==> src/rtl/stopwatch_ctrl.sv <==
// -----------------------------------------------------------------------------
// stopwatch_ctrl
//
// Front-end controller for the stopwatch timing datapath.
// - Conditions the raw S0..S4 buttons and the SW7 mode switch. Each input goes
//   through a 2-FF synchroniser and a stability-counter debouncer. Each button
//   gives one single-cycle pulse on the rising edge of its debounced level.
// - Owns the IDLE/RUN/PAUSE/ALARM state machine, the tick divider and the
//   alarm-duration counter.
//
// Handshake/strobe semantics: there are no valid/ready pairs. Every strobe
// output (tick, clr, inc_min, inc_hour) is a single-cycle pulse that the
// datapath consumes on the next rising clk edge. Levels (run, alarm, mode,
// state) are stable between edges.
//
// Ports:
//   clk, rst_n        system clock, asynchronous active-low reset
//   btn_clear/start/stop/min/hour   raw buttons S0..S4, active-high
//   sw_countdown      raw SW7, 1 = count down
//   time_zero         datapath reports all digits zero
//   tick              one-cycle count strobe (RUN only)
//   clr               one-cycle synchronous clear to the datapath
//   run               high in RUN
//   mode              latched count direction (1 = down)
//   inc_min/inc_hour  one-cycle set pulses (IDLE/PAUSE, countdown mode only)
//   alarm             high in ALARM
//   state             debug view of the FSM: IDLE=0, RUN=1, PAUSE=2, ALARM=3
// -----------------------------------------------------------------------------
module stopwatch_ctrl #(
    parameter int CLK_HZ      = 100000000,
    parameter int TICK_HZ     = 100,
    parameter int DB_CYCLES   = 2000000,
    parameter int ALARM_TICKS = 300
) (
    input  logic       clk,
    input  logic       rst_n,
    input  logic       btn_clear,
    input  logic       btn_start,
    input  logic       btn_stop,
    input  logic       btn_min,
    input  logic       btn_hour,
    input  logic       sw_countdown,
    input  logic       time_zero,
    output logic       tick,
    output logic       clr,
    output logic       run,
    output logic       mode,
    output logic       inc_min,
    output logic       inc_hour,
    output logic       alarm,
    output logic [1:0] state
);

    localparam int DIV    = CLK_HZ / TICK_HZ;
    localparam int DIV_W  = (DIV > 1) ? $clog2(DIV) : 1;
    localparam int AL_W   = (ALARM_TICKS > 1) ? $clog2(ALARM_TICKS) : 1;
    localparam int DB_W   = (DB_CYCLES > 1) ? $clog2(DB_CYCLES) : 1;
    localparam int NUM_IN = 6;

    localparam logic [DIV_W-1:0] DIV_LAST = DIV_W'(DIV - 1);
    localparam logic [AL_W-1:0]  AL_LAST  = AL_W'(ALARM_TICKS - 1);
    localparam logic [DB_W-1:0]  DB_LAST  = DB_W'(DB_CYCLES - 1);

    // Input bit positions in the conditioning vectors.
    localparam int I_CLEAR = 0;
    localparam int I_START = 1;
    localparam int I_STOP  = 2;
    localparam int I_MIN   = 3;
    localparam int I_HOUR  = 4;
    localparam int I_SW    = 5;

    typedef enum logic [1:0] {
        ST_IDLE  = 2'd0,
        ST_RUN   = 2'd1,
        ST_PAUSE = 2'd2,
        ST_ALARM = 2'd3
    } state_t;

    // ------------------------------------------------------------------
    // Input conditioning
    // ------------------------------------------------------------------
    logic [NUM_IN-1:0] raw;
    logic [NUM_IN-1:0] sync1;
    logic [NUM_IN-1:0] sync2;
    logic [NUM_IN-1:0] db_lvl;
    logic [DB_W-1:0]   db_cnt [NUM_IN];
    logic [4:0]        db_prev;   // buttons only; the switch is used as a level
    logic [4:0]        pulse;

    assign raw = {sw_countdown, btn_hour, btn_min, btn_stop, btn_start, btn_clear};

    always_ff @(posedge clk or negedge rst_n) begin
        if (!rst_n) begin
            sync1   <= '0;
            sync2   <= '0;
            db_lvl  <= '0;
            db_prev <= '0;
            for (int i = 0; i < NUM_IN; i++) begin
                db_cnt[i] <= '0;
            end
        end else begin
            sync1   <= raw;
            sync2   <= sync1;
            db_prev <= db_lvl[4:0];
            for (int i = 0; i < NUM_IN; i++) begin
                if (sync2[i] == db_lvl[i]) begin
                    db_cnt[i] <= '0;
                end else if (db_cnt[i] == DB_LAST) begin
                    // Stable for DB_CYCLES cycles: accept the new level.
                    db_lvl[i] <= sync2[i];
                    db_cnt[i] <= '0;
                end else begin
                    db_cnt[i] <= db_cnt[i] + 1'b1;
                end
            end
        end
    end

    // Rising edge of the debounced level: one pulse per press, no repeat.
    assign pulse = db_lvl[4:0] & ~db_prev;

    logic p_clear, p_start, p_stop, p_min, p_hour;
    assign p_clear = pulse[I_CLEAR];
    assign p_start = pulse[I_START];
    assign p_stop  = pulse[I_STOP];
    assign p_min   = pulse[I_MIN];
    assign p_hour  = pulse[I_HOUR];

    // ------------------------------------------------------------------
    // FSM, divider and alarm counter
    // ------------------------------------------------------------------
    state_t           state_q, state_d;
    logic [DIV_W-1:0] div_q, div_d, div_next;
    logic [AL_W-1:0]  al_q, al_d;
    logic             mode_q;
    logic             div_wrap;
    logic             zero_hit;
    logic             set_ok;
    logic             clr_c, inc_min_c, inc_hour_c, tick_c;

    assign div_wrap = (div_q == DIV_LAST);
    assign div_next = div_wrap ? '0 : div_q + 1'b1;

    // Countdown has reached zero: the datapath must not see another tick.
    assign zero_hit = mode_q && time_zero;

    // Set pulses only act when no higher-priority pulse is present.
    assign set_ok = mode_q && !p_clear && !p_stop && !p_start;

    always_ff @(posedge clk or negedge rst_n) begin
        if (!rst_n) begin
            state_q <= ST_IDLE;
            div_q   <= '0;
            al_q    <= '0;
            mode_q  <= 1'b0;
        end else begin
            state_q <= state_d;
            div_q   <= div_d;
            al_q    <= al_d;
            // Direction can only change while the counter is not moving.
            if (state_q == ST_IDLE || state_q == ST_PAUSE) begin
                mode_q <= db_lvl[I_SW];
            end
        end
    end

    always_comb begin
        state_d    = state_q;
        div_d      = div_q;
        al_d       = al_q;
        clr_c      = 1'b0;
        inc_min_c  = 1'b0;
        inc_hour_c = 1'b0;

        // tick follows the divider whenever RUN, independent of pulses.
        tick_c = (state_q == ST_RUN) && div_wrap && !zero_hit;

        if (p_clear) begin
            clr_c   = 1'b1;
            state_d = ST_IDLE;
            div_d   = '0;
            al_d    = '0;
        end else begin
            case (state_q)
                ST_IDLE: begin
                    if (!p_stop && p_start && !zero_hit) begin
                        state_d = ST_RUN;
                    end
                    inc_min_c  = set_ok && p_min;
                    inc_hour_c = set_ok && p_hour;
                end
                ST_RUN: begin
                    // The divider advances in every RUN cycle, including the
                    // one that leaves RUN, so a pause resumes on the same phase.
                    div_d = div_next;
                    if (p_stop) begin
                        state_d = ST_PAUSE;
                    end else if (zero_hit) begin
                        state_d = ST_ALARM;
                        al_d    = '0;
                    end
                end
                ST_PAUSE: begin
                    if (!p_stop && p_start) begin
                        state_d = ST_RUN;
                    end
                    inc_min_c  = set_ok && p_min;
                    inc_hour_c = set_ok && p_hour;
                end
                ST_ALARM: begin
                    div_d = div_next;
                    if (p_start || p_stop) begin
                        // Silence: back to IDLE without clearing the datapath.
                        state_d = ST_IDLE;
                    end else if (div_wrap) begin
                        if (al_q == AL_LAST) begin
                            state_d = ST_IDLE;
                            al_d    = '0;
                        end else begin
                            al_d = al_q + 1'b1;
                        end
                    end
                end
                default: begin
                    state_d = ST_IDLE;
                end
            endcase
        end
    end

    assign tick     = tick_c;
    assign clr      = clr_c;
    assign run      = (state_q == ST_RUN);
    assign alarm    = (state_q == ST_ALARM);
    assign mode     = mode_q;
    assign inc_min  = inc_min_c;
    assign inc_hour = inc_hour_c;
    assign state    = state_q;

endmodule

==> config.mk <==
export PLATFORM = asap7
export DESIGN_NAME = stopwatch_ctrl
export DESIGN_NICKNAME = d
export VERILOG_FILES = /design/src/rtl/stopwatch_ctrl.sv
export SDC_FILE = /design/constraint.sdc
export NUM_CORES = 1
export LEC_CHECK = 0
export ABC_AREA = 1
export BUFFER_PORTS_ARGS = -buffer_cell BUFx4_ASAP7_75t_R
export CORE_MARGIN = 0.75
export CORE_UTILIZATION = 65
export CORNER = BC
export CTS_BUF_LIST = BUFx2_ASAP7_75t_R BUFx4_ASAP7_75t_R BUFx8_ASAP7_75t_R
export CTS_CLUSTER_DIAMETER = 10
export DETAILED_ROUTE_END_ITERATION = 8
export PLACE_DENSITY_LB_ADDON = 0.05
export SKIP_LAST_GASP = 1
export SLEW_MARGIN = 20
export SYNTH_ARGS = -nofsm -noshare
export SYNTH_HDL_FRONTEND = slang
export SYNTH_SLANG_ARGS = --single-unit
==> constraint.sdc <==
# times in ps, capacitances in fF
create_clock -name clk -period 215 [get_ports clk]
set_input_delay 32.25 -clock clk [delete_from_list [all_inputs] [get_ports clk]]
set_output_delay 32.25 -clock clk [all_outputs]
set_load 2 [all_outputs]
==> metrics.txt, run 1 <==
ANT nets after route 0; WL M4 177 um; Starting Density 65.8%; worst slew pin tran 92.4 ps; PnR worst setup slack -23.5 ps; Vias 9,477; sequential cell area fraction in the yosys report 46.8%; worst reg2reg path startpoint div_q[15]$_DFFE_PN0P_; Max FO, Critical Path 3; Die ar. 273 sq um; Setup TNS -49.5 ps; M2 wire length 860 um; hold crit path type input pin to flip-flop; #FFs+latches synth 181; grt ovf 0; distinct cell type count after synthesis 38; gpl congestion 0.557; data required time at the worst endpoint 183 ps; final-report hold violation count 0; VDD IR max 5.23 mV; Reg2Reg Setup Slack 7 ps; fin nets 1,352; First DRT Iteration DRCs 163; Site Rows 55; Worst-Skew Late Latency 63 ps; Final Hold Slack 9.16 ps; TritonCTS Buffers 17; CTS tree done; M3 wire length 1.20 mm; Max clock buf depth 2; Final Util 76.7%; Worst-path clk slew 14 ps; Tmin final 239 ps; Cell Area, Synth 147 sq um; leakage 85.9 nW; Startpoint Class flip-flop; vias in the first global route 8,979; Residual DRC 0; placed cells 1,378; layout cell share with drive strength beyond 1 21.7%; largest net degree at the start of global routing 47; DR pass1 iterations 4; Tcrit/Tclk final 111%; total wire length 2.25 mm; area leader, netlist DFFASRHQNx1; RSZ-0062 raised after global routing true; synth-to-layout area growth 16.6%; clock root buffer BUFx4; PD cells 10,300 nW/um^2; Critical Path Source db_lvl[0]$_DFFE_PN0P_; top-area cell type share of the netlist area 46.8%; endpoints failing setup 3; hpwl dp 1.68 mm; Pins Over Slew Limit 0; number of max-cap violations 0; reg2reg end al_q[2]$_DFFE_PN0P_; Via density 6.46; worst hold path startpoint btn_hour; Clock Skews 7.74 ps; die height 16.5 um; Mapped Cells 1,053; Non-Filler Instances 1,466; max_slew headroom 71.1%; Die X-Extent 16.5 um; Worst Reg-to-Reg Cells 11; largest cells by area after synthesis DFFASRHQNx1 47%, NOR2x1 7.6%, NAND2x1 7.2%; FMAX 4.19 GHz; Crit Path Class flip-flop to output pin; Ant. Diodes 0; first-pass GRT wire length 3.92 mm; core area 223 sq um; CTS Sinks 181; H-tree depth 4; IO Port Bufs 17; syn avg cell area 0.139 sq um; outcome finished with violations; io pins 18; fin area 171 sq um; WP data arrival 206 ps; YS warnings 1; Worst Setup End Kind output pin; Placed Area 162 sq um; WL/cell 1.54 um; hold depth 4; failing checks setup timing; Total GRT Usage 10.9%; WHS Endpoint sync1[4]$_DFF_PN0_
-- cells in the mapped netlist, drive strengths merged --
cell type and n:
AO31 2, OA211 2, XOR2 23, AOI21 46, AND2 50, OR4 14
OA21 30, NOR2 138, OR2 2, INV 180, NAND2 131, NAND3 15
AO22 1, AO21 37, NOR3 4, TIEHI 1, OAI22 1, DFFASRHQN 181
AOI211 2, OR5 1, OAI21 38, BUF 13, XNOR2 5, OR3 1
AND3 111, AND4 23, AOI22 1
-- state kept, by name (all words and copies together), names as in the netlist --
signal and cells:
div_q 20, al_q 9, db_cnt 126, sync2 6, db_lvl 6, state 2, mode 1, db_prev 5
sync1 6
-- stage by stage --
stage                     power, W  setup WS, ps
final                      0.00176         -23.5
after global placement    0.000905          12.2
after floorplan           0.000860          13.1
after global routing       0.00182         -32.8
after detailed placement  0.000906          9.13
after CTS                  0.00177         -26.1
-- per-layer routing --
metal / vias up / global-route usage, % / part of all wire, %
M1: 3749 / - / -
M2: 5311 / 26.2 / 38
M7: - / 0 / 0
M5: 0 / 1.71 / 0.80
M3: 400 / 23.2 / 53
M6: 0 / 0 / 0
M4: 17 / 2.09 / 7.9
-- critical path, stage by stage, from the launching register on --
cell,delay [ps]
DFFASRHQNx1,49
INVx3,11
NAND2x2,11
AND2x2,19
AND3x4,22
AND3x1,21
BUFx4f,14
-- how the worst max path moves through the flow --
stage / end
global placement: al_q[0]$_DFFE_PN0P_
floorplan: db_cnt[101]$_DFF_PN0_
finish: inc_min
global route: inc_min
CTS: inc_min
detailed placement: al_q[1]$_DFFE_PN0P_
-- kinds of logic after synthesis --
group	Yosys count	share of synthesized area (%)
simple gates	490	31.9
xor+xnor	28	3.06
buf+inv	193	6.22
other cells	1	0.0298
compound gates	160	12.0
flops	181	46.8
-- layout by cell type (no fill, tap or decap), types with 5 or more instances in the layout --
| master | Yosys | routed |
|---|---|---|
| BUFx2 | 10 | 26 |
| BUFx6f | 1 | 7 |
| OR4x1 | 14 | 14 |
| INVx2 | 7 | 11 |
| AND4x1 | 23 | 23 |
| BUFx4 | 0 | 15 |
| INVx1 | 170 | 167 |
| AO21x1 | 36 | 36 |
| NAND2x1 | 120 | 120 |
| BUFx8 | 0 | 16 |
| NAND3x1 | 12 | 12 |
| AND3x1 | 108 | 107 |
| DFFASRHQNx1 | 181 | 181 |
| XNOR2x2 | 5 | 5 |
| OA21x2 | 30 | 30 |
| BUFx3 | 2 | 58 |
| AND2x2 | 49 | 46 |
| TIEHIx1 | 1 | 181 |
| NOR2x1 | 128 | 126 |
| NOR2x2 | 10 | 12 |
| INVx3 | 2 | 5 |
| AOI21x1 | 46 | 46 |
| OAI21x1 | 38 | 38 |
| NAND2x2 | 11 | 11 |
| XOR2x2 | 23 | 23 |
-- power breakdown --
part	total, W	internal, W	switching, W	leakage [nW]
Sequential	0.000755	0.000744	0.0000111	18.5
Combinational	0.000142	0.0000434	0.0000984	64.1
Clock	0.000867	0.000403	0.000464	3.37
Total	0.00176	0.00119	0.000573	85.9
-- cell type report --
type / count / area, sq um
fill: 1156 / 51.9
inverter: 180 / 8.16
sequential: 181 / 68.6
clock inverter: 11 / 1.15
clock buffer: 21 / 3.19
timing repair buffer: 104 / 9.48
tap: 110 / 3.21
tie: 181 / 7.92
multi-input combinational: 678 / 69.3
-- timing repair --
action / 4_1_cts / 5_1_grt
cloned: 0 / 1
setup buffers: 16 / 18
gates resized for setup: 15 / 3
hold buffers: 21 / 0
pin swaps: 6 / 10
endpoints found under the hold margin: 48 / 0
endpoints found under the setup margin: 4 / 15
Power figures use the tool's default switching activity.
==> run 2: changes to the inputs <==
--- a/config.mk
+++ b/config.mk
@@ -8,7 +8,7 @@
 export ABC_AREA = 1
 export BUFFER_PORTS_ARGS = -buffer_cell BUFx4_ASAP7_75t_R
 export CORE_MARGIN = 0.75
-export CORE_UTILIZATION = 65
+export CORE_UTILIZATION = 58
 export CORNER = BC
 export CTS_BUF_LIST = BUFx2_ASAP7_75t_R BUFx4_ASAP7_75t_R BUFx8_ASAP7_75t_R
 export CTS_CLUSTER_DIAMETER = 10
==> constraint.sdc (replaced) <==
# times in ps, capacitances in fF
create_clock -name clk -period 210 [get_ports clk]
set_input_delay 31.5 -clock clk [delete_from_list [all_inputs] [get_ports clk]]
set_output_delay 31.5 -clock clk [all_outputs]
set_load 2 [all_outputs]
==> run 2 against run 1 <==
Against the previous run: the run still ends with setup timing unresolved; global-route usage decreased by 1.2 points; via count decreased by 0.24%; sequential cell count unchanged; sequential share of layout area decreased by 0.34 points; sequential power increased by 2%; cell count increased by 1.2%; utilization decreased by 7.3 points; final area increased by 0.86%.
==> metrics.txt, run 2 (synthesized netlist as in run 1, its figures left out) <==
outcome finished with violations; failing checks setup timing; Starting Density 59.0% (-6.8 points); Final Hold Slack 3.58 ps (-5.58 ps); PD cells 10,600 nW/um^2 (+2.4%); io pins 18 (unchanged); Startpoint Class flip-flop; Clock Skews 5.03 ps (-2.71 ps); CTS Sinks 181 (unchanged); Setup TNS -66.9 ps (-17.4 ps); worst slew pin tran 120 ps (+27.6 ps); TritonCTS Buffers 17 (unchanged); reg2reg end al_q[2]$_DFFE_PN0P_; die height 17.4 um (+5.3%); hold crit path type input pin to async pin; DR pass1 iterations 3 (-1); Total GRT Usage 9.69% (-1.2 points); endpoints failing setup 4 (+1); WP data arrival 208 ps (about the same); CTS tree done; H-tree depth 4 (unchanged); leakage 88.1 nW (+2.5%); first-pass GRT wire length 3.94 mm (+0.61%); core area 249 sq um (+12%); final-report hold violation count 0 (unchanged); Tmin final 239 ps; Max clock buf depth 2 (unchanged); Largest regs db_cnt: 126 flops, div_q: 20 flops, al_q: 9 flops; number of max-cap violations 0 (unchanged); worst reg2reg path startpoint db_lvl[0]$_DFFE_PN0P_; Ant. Diodes 0 (unchanged); Die X-Extent 17.4 um (+5.3%); max_slew headroom 62.5% (-8.6 points); IO Port Bufs 17 (unchanged); gpl congestion 0.552 (-0.81%); FMAX 4.18 GHz; Residual DRC 0 (unchanged); Pins Over Slew Limit 0 (unchanged); Reg2Reg Setup Slack -1 ps (-8 ps); Worst Setup End Kind output pin; WL/cell 1.54 um (+0.19%); Via density 6.37 (-1.5%); Site Rows 58 (+5.5%); PnR worst setup slack -29.1 ps (-5.54 ps); crit path to inc_hour; RSZ-0062 raised after global routing true; ANT nets after route 0 (unchanged); Max FO, Critical Path 2 (-1); clock root buffer BUFx4; Critical Path Source db_lvl[2]$_DFFE_PN0P_; Worst Reg-to-Reg Cells 12 (+1); Die ar. 303 sq um (+11%); synth-to-layout area growth 17.6%; largest net degree at the start of global routing 52 (+11%); vias in the first global route 8,948 (-0.35%); Final Util 69.4% (-7.3 points); VDD IR max 5.17 mV (-1.2%); total wire length 2.28 mm (+1.4%); Top reg by flops db_cnt; fin nets 1,364 (+0.89%); grt ovf 0 (unchanged); layout cell share with drive strength beyond 1 22.4% (+0.69 points); Crit Path Class flip-flop to output pin; max reg flops 126 (unchanged); Worst-Skew Late Latency 61 ps (-2 ps); placed cells 1,395 (+1.2%); Tcrit/Tclk final 114%; hpwl dp 1.68 mm (about the same); commonest non-fill, non-tap cells in the layout 181 x DFFASRHQNx1, 181 x TIEHIx1, 166 x INVx1, 128 x NOR2x1, 119 x NAND2x1; Vias 9,454 (-0.24%); data required time at the worst endpoint 179 ps (-4 ps); First DRT Iteration DRCs 202 (+24%); Non-Filler Instances 1,484 (+1.2%); Worst-path clk slew 16 ps (+2 ps)
run 2: power breakdown:
part	internal, W	leakage (nW)	switching, W
Combinational	0.0000421	66.1	0.0000997
Sequential	0.000762	18.5	0.0000112
Clock	0.000427	3.46	0.000479
Total	0.00123	88.1	0.000590
run 2: metrics by stage:
| step | cell area, sq um | setup slack [ps] | total power [W] |
|---|---|---|---|
| 2_1_floorplan | 155 | 8.05 | 0.000881 |
| 3_3_place_gp | 162 | 11.5 | 0.000924 |
| 3_5_place_dp | 162 | 9.14 | 0.000926 |
| 4_1_cts | 171 | -34.0 | 0.00183 |
| 5_1_grt | 173 | -37.4 | 0.00188 |
| 6_report | 173 | -29.1 | 0.00182 |
run 2: worst min path at each step:
| stage | start | to | slack [ps] | depth (start not counted) |
|---|---|---|---|---|
| floorplan | rst_n | al_q[0]$_DFFE_PN0P_ | 15 | 0 |
| global placement | sync1[2]$_DFF_PN0_ | sync2[2]$_DFF_PN0_ | 31 | 1 |
| detailed placement | sync1[2]$_DFF_PN0_ | sync2[2]$_DFF_PN0_ | 31 | 1 |
| CTS | rst_n | db_cnt[91]$_DFF_PN0_ | 3 | 3 |
| global route | rst_n | db_cnt[91]$_DFF_PN0_ | 3 | 3 |
| finish | rst_n | db_cnt[91]$_DFF_PN0_ | 4 | 3 |
run 2: cell type report:
| class | count | area (sq um) |
|---|---|---|
| Sequential cell | 181 | 68.6 |
| Inverter | 180 | 8.21 |
| Clock buffer | 21 | 3.30 |
| Tie cell | 181 | 7.92 |
| Multi-Input combinational cell | 678 | 69.3 |
| Fill cell | 1342 | 76.1 |
| Clock inverter | 11 | 1.14 |
| Tap cell | 116 | 3.38 |
| Timing Repair Buffer | 116 | 10.6 |
run 2: repair_timing:
item                       CTS  global route
resized for setup           24             7
hold buffers                20             0
pin swaps                    9            16
hold endpoints to repair    17             0
setup buffers               25            14
setup endpoints to repair    5            22
run 2: per-layer routing:
metal	wire, um	share of wire [%]	GRT usage, %
M2	922	40	23.9
M3	1180	52	20.2
M4	158	6.9	1.78
M5	22	0.96	1.68
M6	0	0	0
M7	0	0	0
run 2: critical path: stages, from the launching register on:
cell         delay (ps)
DFFASRHQNx1          50
INVx2                10
AND2x4               17
INVx4                 5
AND2x4               14
AND3x4               19
AND3x1               19
BUFx4f               14
==> run 3: changes to the inputs <==
==> constraint.sdc (replaced) <==
# times in ps, capacitances in fF
create_clock -name clk -period 190 [get_ports clk]
set_input_delay 28.5 -clock clk [delete_from_list [all_inputs] [get_ports clk]]
set_output_delay 28.5 -clock clk [all_outputs]
set_load 2 [all_outputs]
==> run 3 against run 2 <==
Against the previous run: the flow still finishes with violations (setup timing); critical path depth unchanged; non-clock buffer count increased by 91; cell count increased by 6.1%; sequential cell count unchanged; clock power increased by 15%; global-route usage increased by 0.35 points; combinational power increased by 24%; worst hold slack got worse by 2.2 ps; via count increased by 5.4%; final area increased by 7.1%.
==> metrics.txt, run 3 (synthesized netlist as in run 1, its figures left out) <==
vias in the first global route 9,133 (+2.1%); Critical Path Source db_lvl[2]$_DFFE_PN0P_; Crit Path Class flip-flop to output pin; worst slew pin tran 101 ps (-18.5 ps); failing checks setup timing; data required time at the worst endpoint 162 ps (-17 ps); Via density 6.32 (-0.73%); core area 249 sq um (unchanged); Total GRT Usage 10.0% (+0.35 points); worst reg2reg path startpoint db_lvl[0]$_DFFE_PN0P_; Top reg by flops db_cnt; Setup TNS -445 ps (-378 ps); WP data arrival 204 ps (-3 ps); Final Hold Slack 1.43 ps (-2.15 ps); ANT nets after route 0 (unchanged); RSZ-0062 raised after global routing true; WL/cell 1.53 um (-0.41%); Worst-path clk slew 17 ps (about the same); layout cell share with drive strength beyond 1 29.3% (+6.9 points); FMAX 4.30 GHz; hold crit path type input pin to async pin; Residual DRC 0 (unchanged); Clock Skews 5.62 ps (+0.582 ps); first-pass GRT wire length 4.05 mm (+2.7%); Largest regs db_cnt: 126 flops, div_q: 20 flops, al_q: 9 flops; CTS Sinks 181 (unchanged); max_slew headroom 68.3% (+5.8 points); Max FO, Critical Path 2 (unchanged); Tcrit/Tclk final 122%; Startpoint Class flip-flop; gpl congestion 0.557 (+0.94%); Die ar. 303 sq um (unchanged); number of max-cap violations 0 (unchanged); Die X-Extent 17.4 um (unchanged); Worst-Skew Late Latency 61 ps (about the same); total wire length 2.41 mm (+5.7%); First DRT Iteration DRCs 150 (-26%); Ant. Diodes 0 (unchanged); die height 17.4 um (unchanged); slowest library cell on the worst path DFFASRHQNx1; leakage 105 nW (+19%); CP max stage delay 46 ps (-4 ps); hpwl dp 1.73 mm (+3.1%); Post-Place Worst Slack 0.0687 ps (-9.07 ps); final-report hold violation count 0 (unchanged); Filler cells 1,290 (-3.9%); grt ovf 0 (unchanged); most used cell, CP AND2x4; VDD IR max 5.89 mV (+14%); TritonCTS Buffers 17 (unchanged); PD cells 11,200 nW/um^2 (+6.2%); Site Rows 58 (unchanged); CP cell instances INVx2 > AND2x4 > INVx3 > AND2x4 > AND3x4 > AND3x1 > BUFx4f; commonest non-fill, non-tap cells in the layout 181 x DFFASRHQNx1, 181 x TIEHIx1, 165 x INVx1, 145 x BUFx3, 120 x NOR2x1; Worst Setup End Kind output pin; largest net degree at the start of global routing 36 (-31%); synth-to-layout area growth 26.0%; Max clock buf depth 2 (unchanged); fin nets 1,455 (+6.7%); IO Port Bufs 17 (unchanged); Pins Over Slew Limit 0 (unchanged); Tmin final 233 ps; Vias 9,960 (+5.4%); Starting Density 59.0% (unchanged); io pins 18 (unchanged); outcome finished with violations; DR pass1 iterations 4 (+1); PnR worst setup slack -42.7 ps (-13.6 ps); H-tree depth 4 (unchanged); CTS tree done; max reg flops 126 (unchanged); fin area 185 sq um (+7.1%); Worst Reg-to-Reg Cells 11 (-1); Placed Area 170 sq um (+4.4%); endpoints failing setup 34 (+30); clock root buffer BUFx4
[run 3: final cells by class]
class                   count  area [sq um]  share of cell area, %
multi-input cells         678          71.6                   38.7
flip-flops and latches    181          68.6                   37.1
repair buffers            207          19.8                   10.7
inverters                 180          8.33                   4.50
tie cells                 181          7.92                   4.28
well taps                 116          3.38                   1.83
clock buffers              18          2.97                   1.61
clock inverters            14          2.26                   1.22
[run 3: power breakdown]
part           total (W)  switching (W)  internal [W]  leakage [nW]
registers       0.000853      0.0000114      0.000841          18.5
logic           0.000176       0.000116     0.0000602          82.4
clock network    0.00104       0.000585      0.000459          3.66
[run 3: path summary, 6_finish.rpt]
check	endpoint	slack [ps]
max	inc_hour	-43
min	sync1[0]$_DFF_PN0_	1
max reg2reg	al_q[7]$_DFFE_PN0P_	-19
min reg2reg	sync2[3]$_DFF_PN0_	29
max in group asynchronous	div_q[17]$_DFFE_PN0P_	142
min in group clk	sync1[4]$_DFF_PN0_	5
[run 3: metal layers]
| metal | GRT usage [%] | vias up | wire length [um] |
|---|---|---|---|
| M3 | 20.6 | 399 | 1250 |
| M7 | 0 | - | 0 |
| M1 | - | 3951 | - |
| M4 | 2.11 | 31 | 176 |
| M5 | 1.61 | 0 | 27 |
| M2 | 24.9 | 5579 | 956 |
| M6 | 0 | 0 | 0 |
[run 3: worst max-delay path: cells and delay by family (launching register included)]
kind	cells	cell delay, ps
buffers and inverters	3	28
flip-flops	1	46
AND/OR/NAND/NOR	4	68
[run 3: repair_timing]
item / 4_1_cts / 5_1_grt
hold buffers: 20 / 0
pin swaps: 22 / 30
hold endpoints to repair: 35 / 0
setup buffers: 33 / 29
endpoints found under the setup margin: 24 / 61
gates resized for setup: 43 / 40
[run 3: per-stage QoR]
stage	cells	utilization [%]	power [W]
4_1_cts	1549	72.7	0.00208
3_3_place_gp	1465	68.2	0.00103
6_report	1575	74.3	0.00207
5_1_grt	1575	74.3	0.00214
2_1_floorplan	1233	-	0.000973
3_5_place_dp	1465	68.2	0.00103
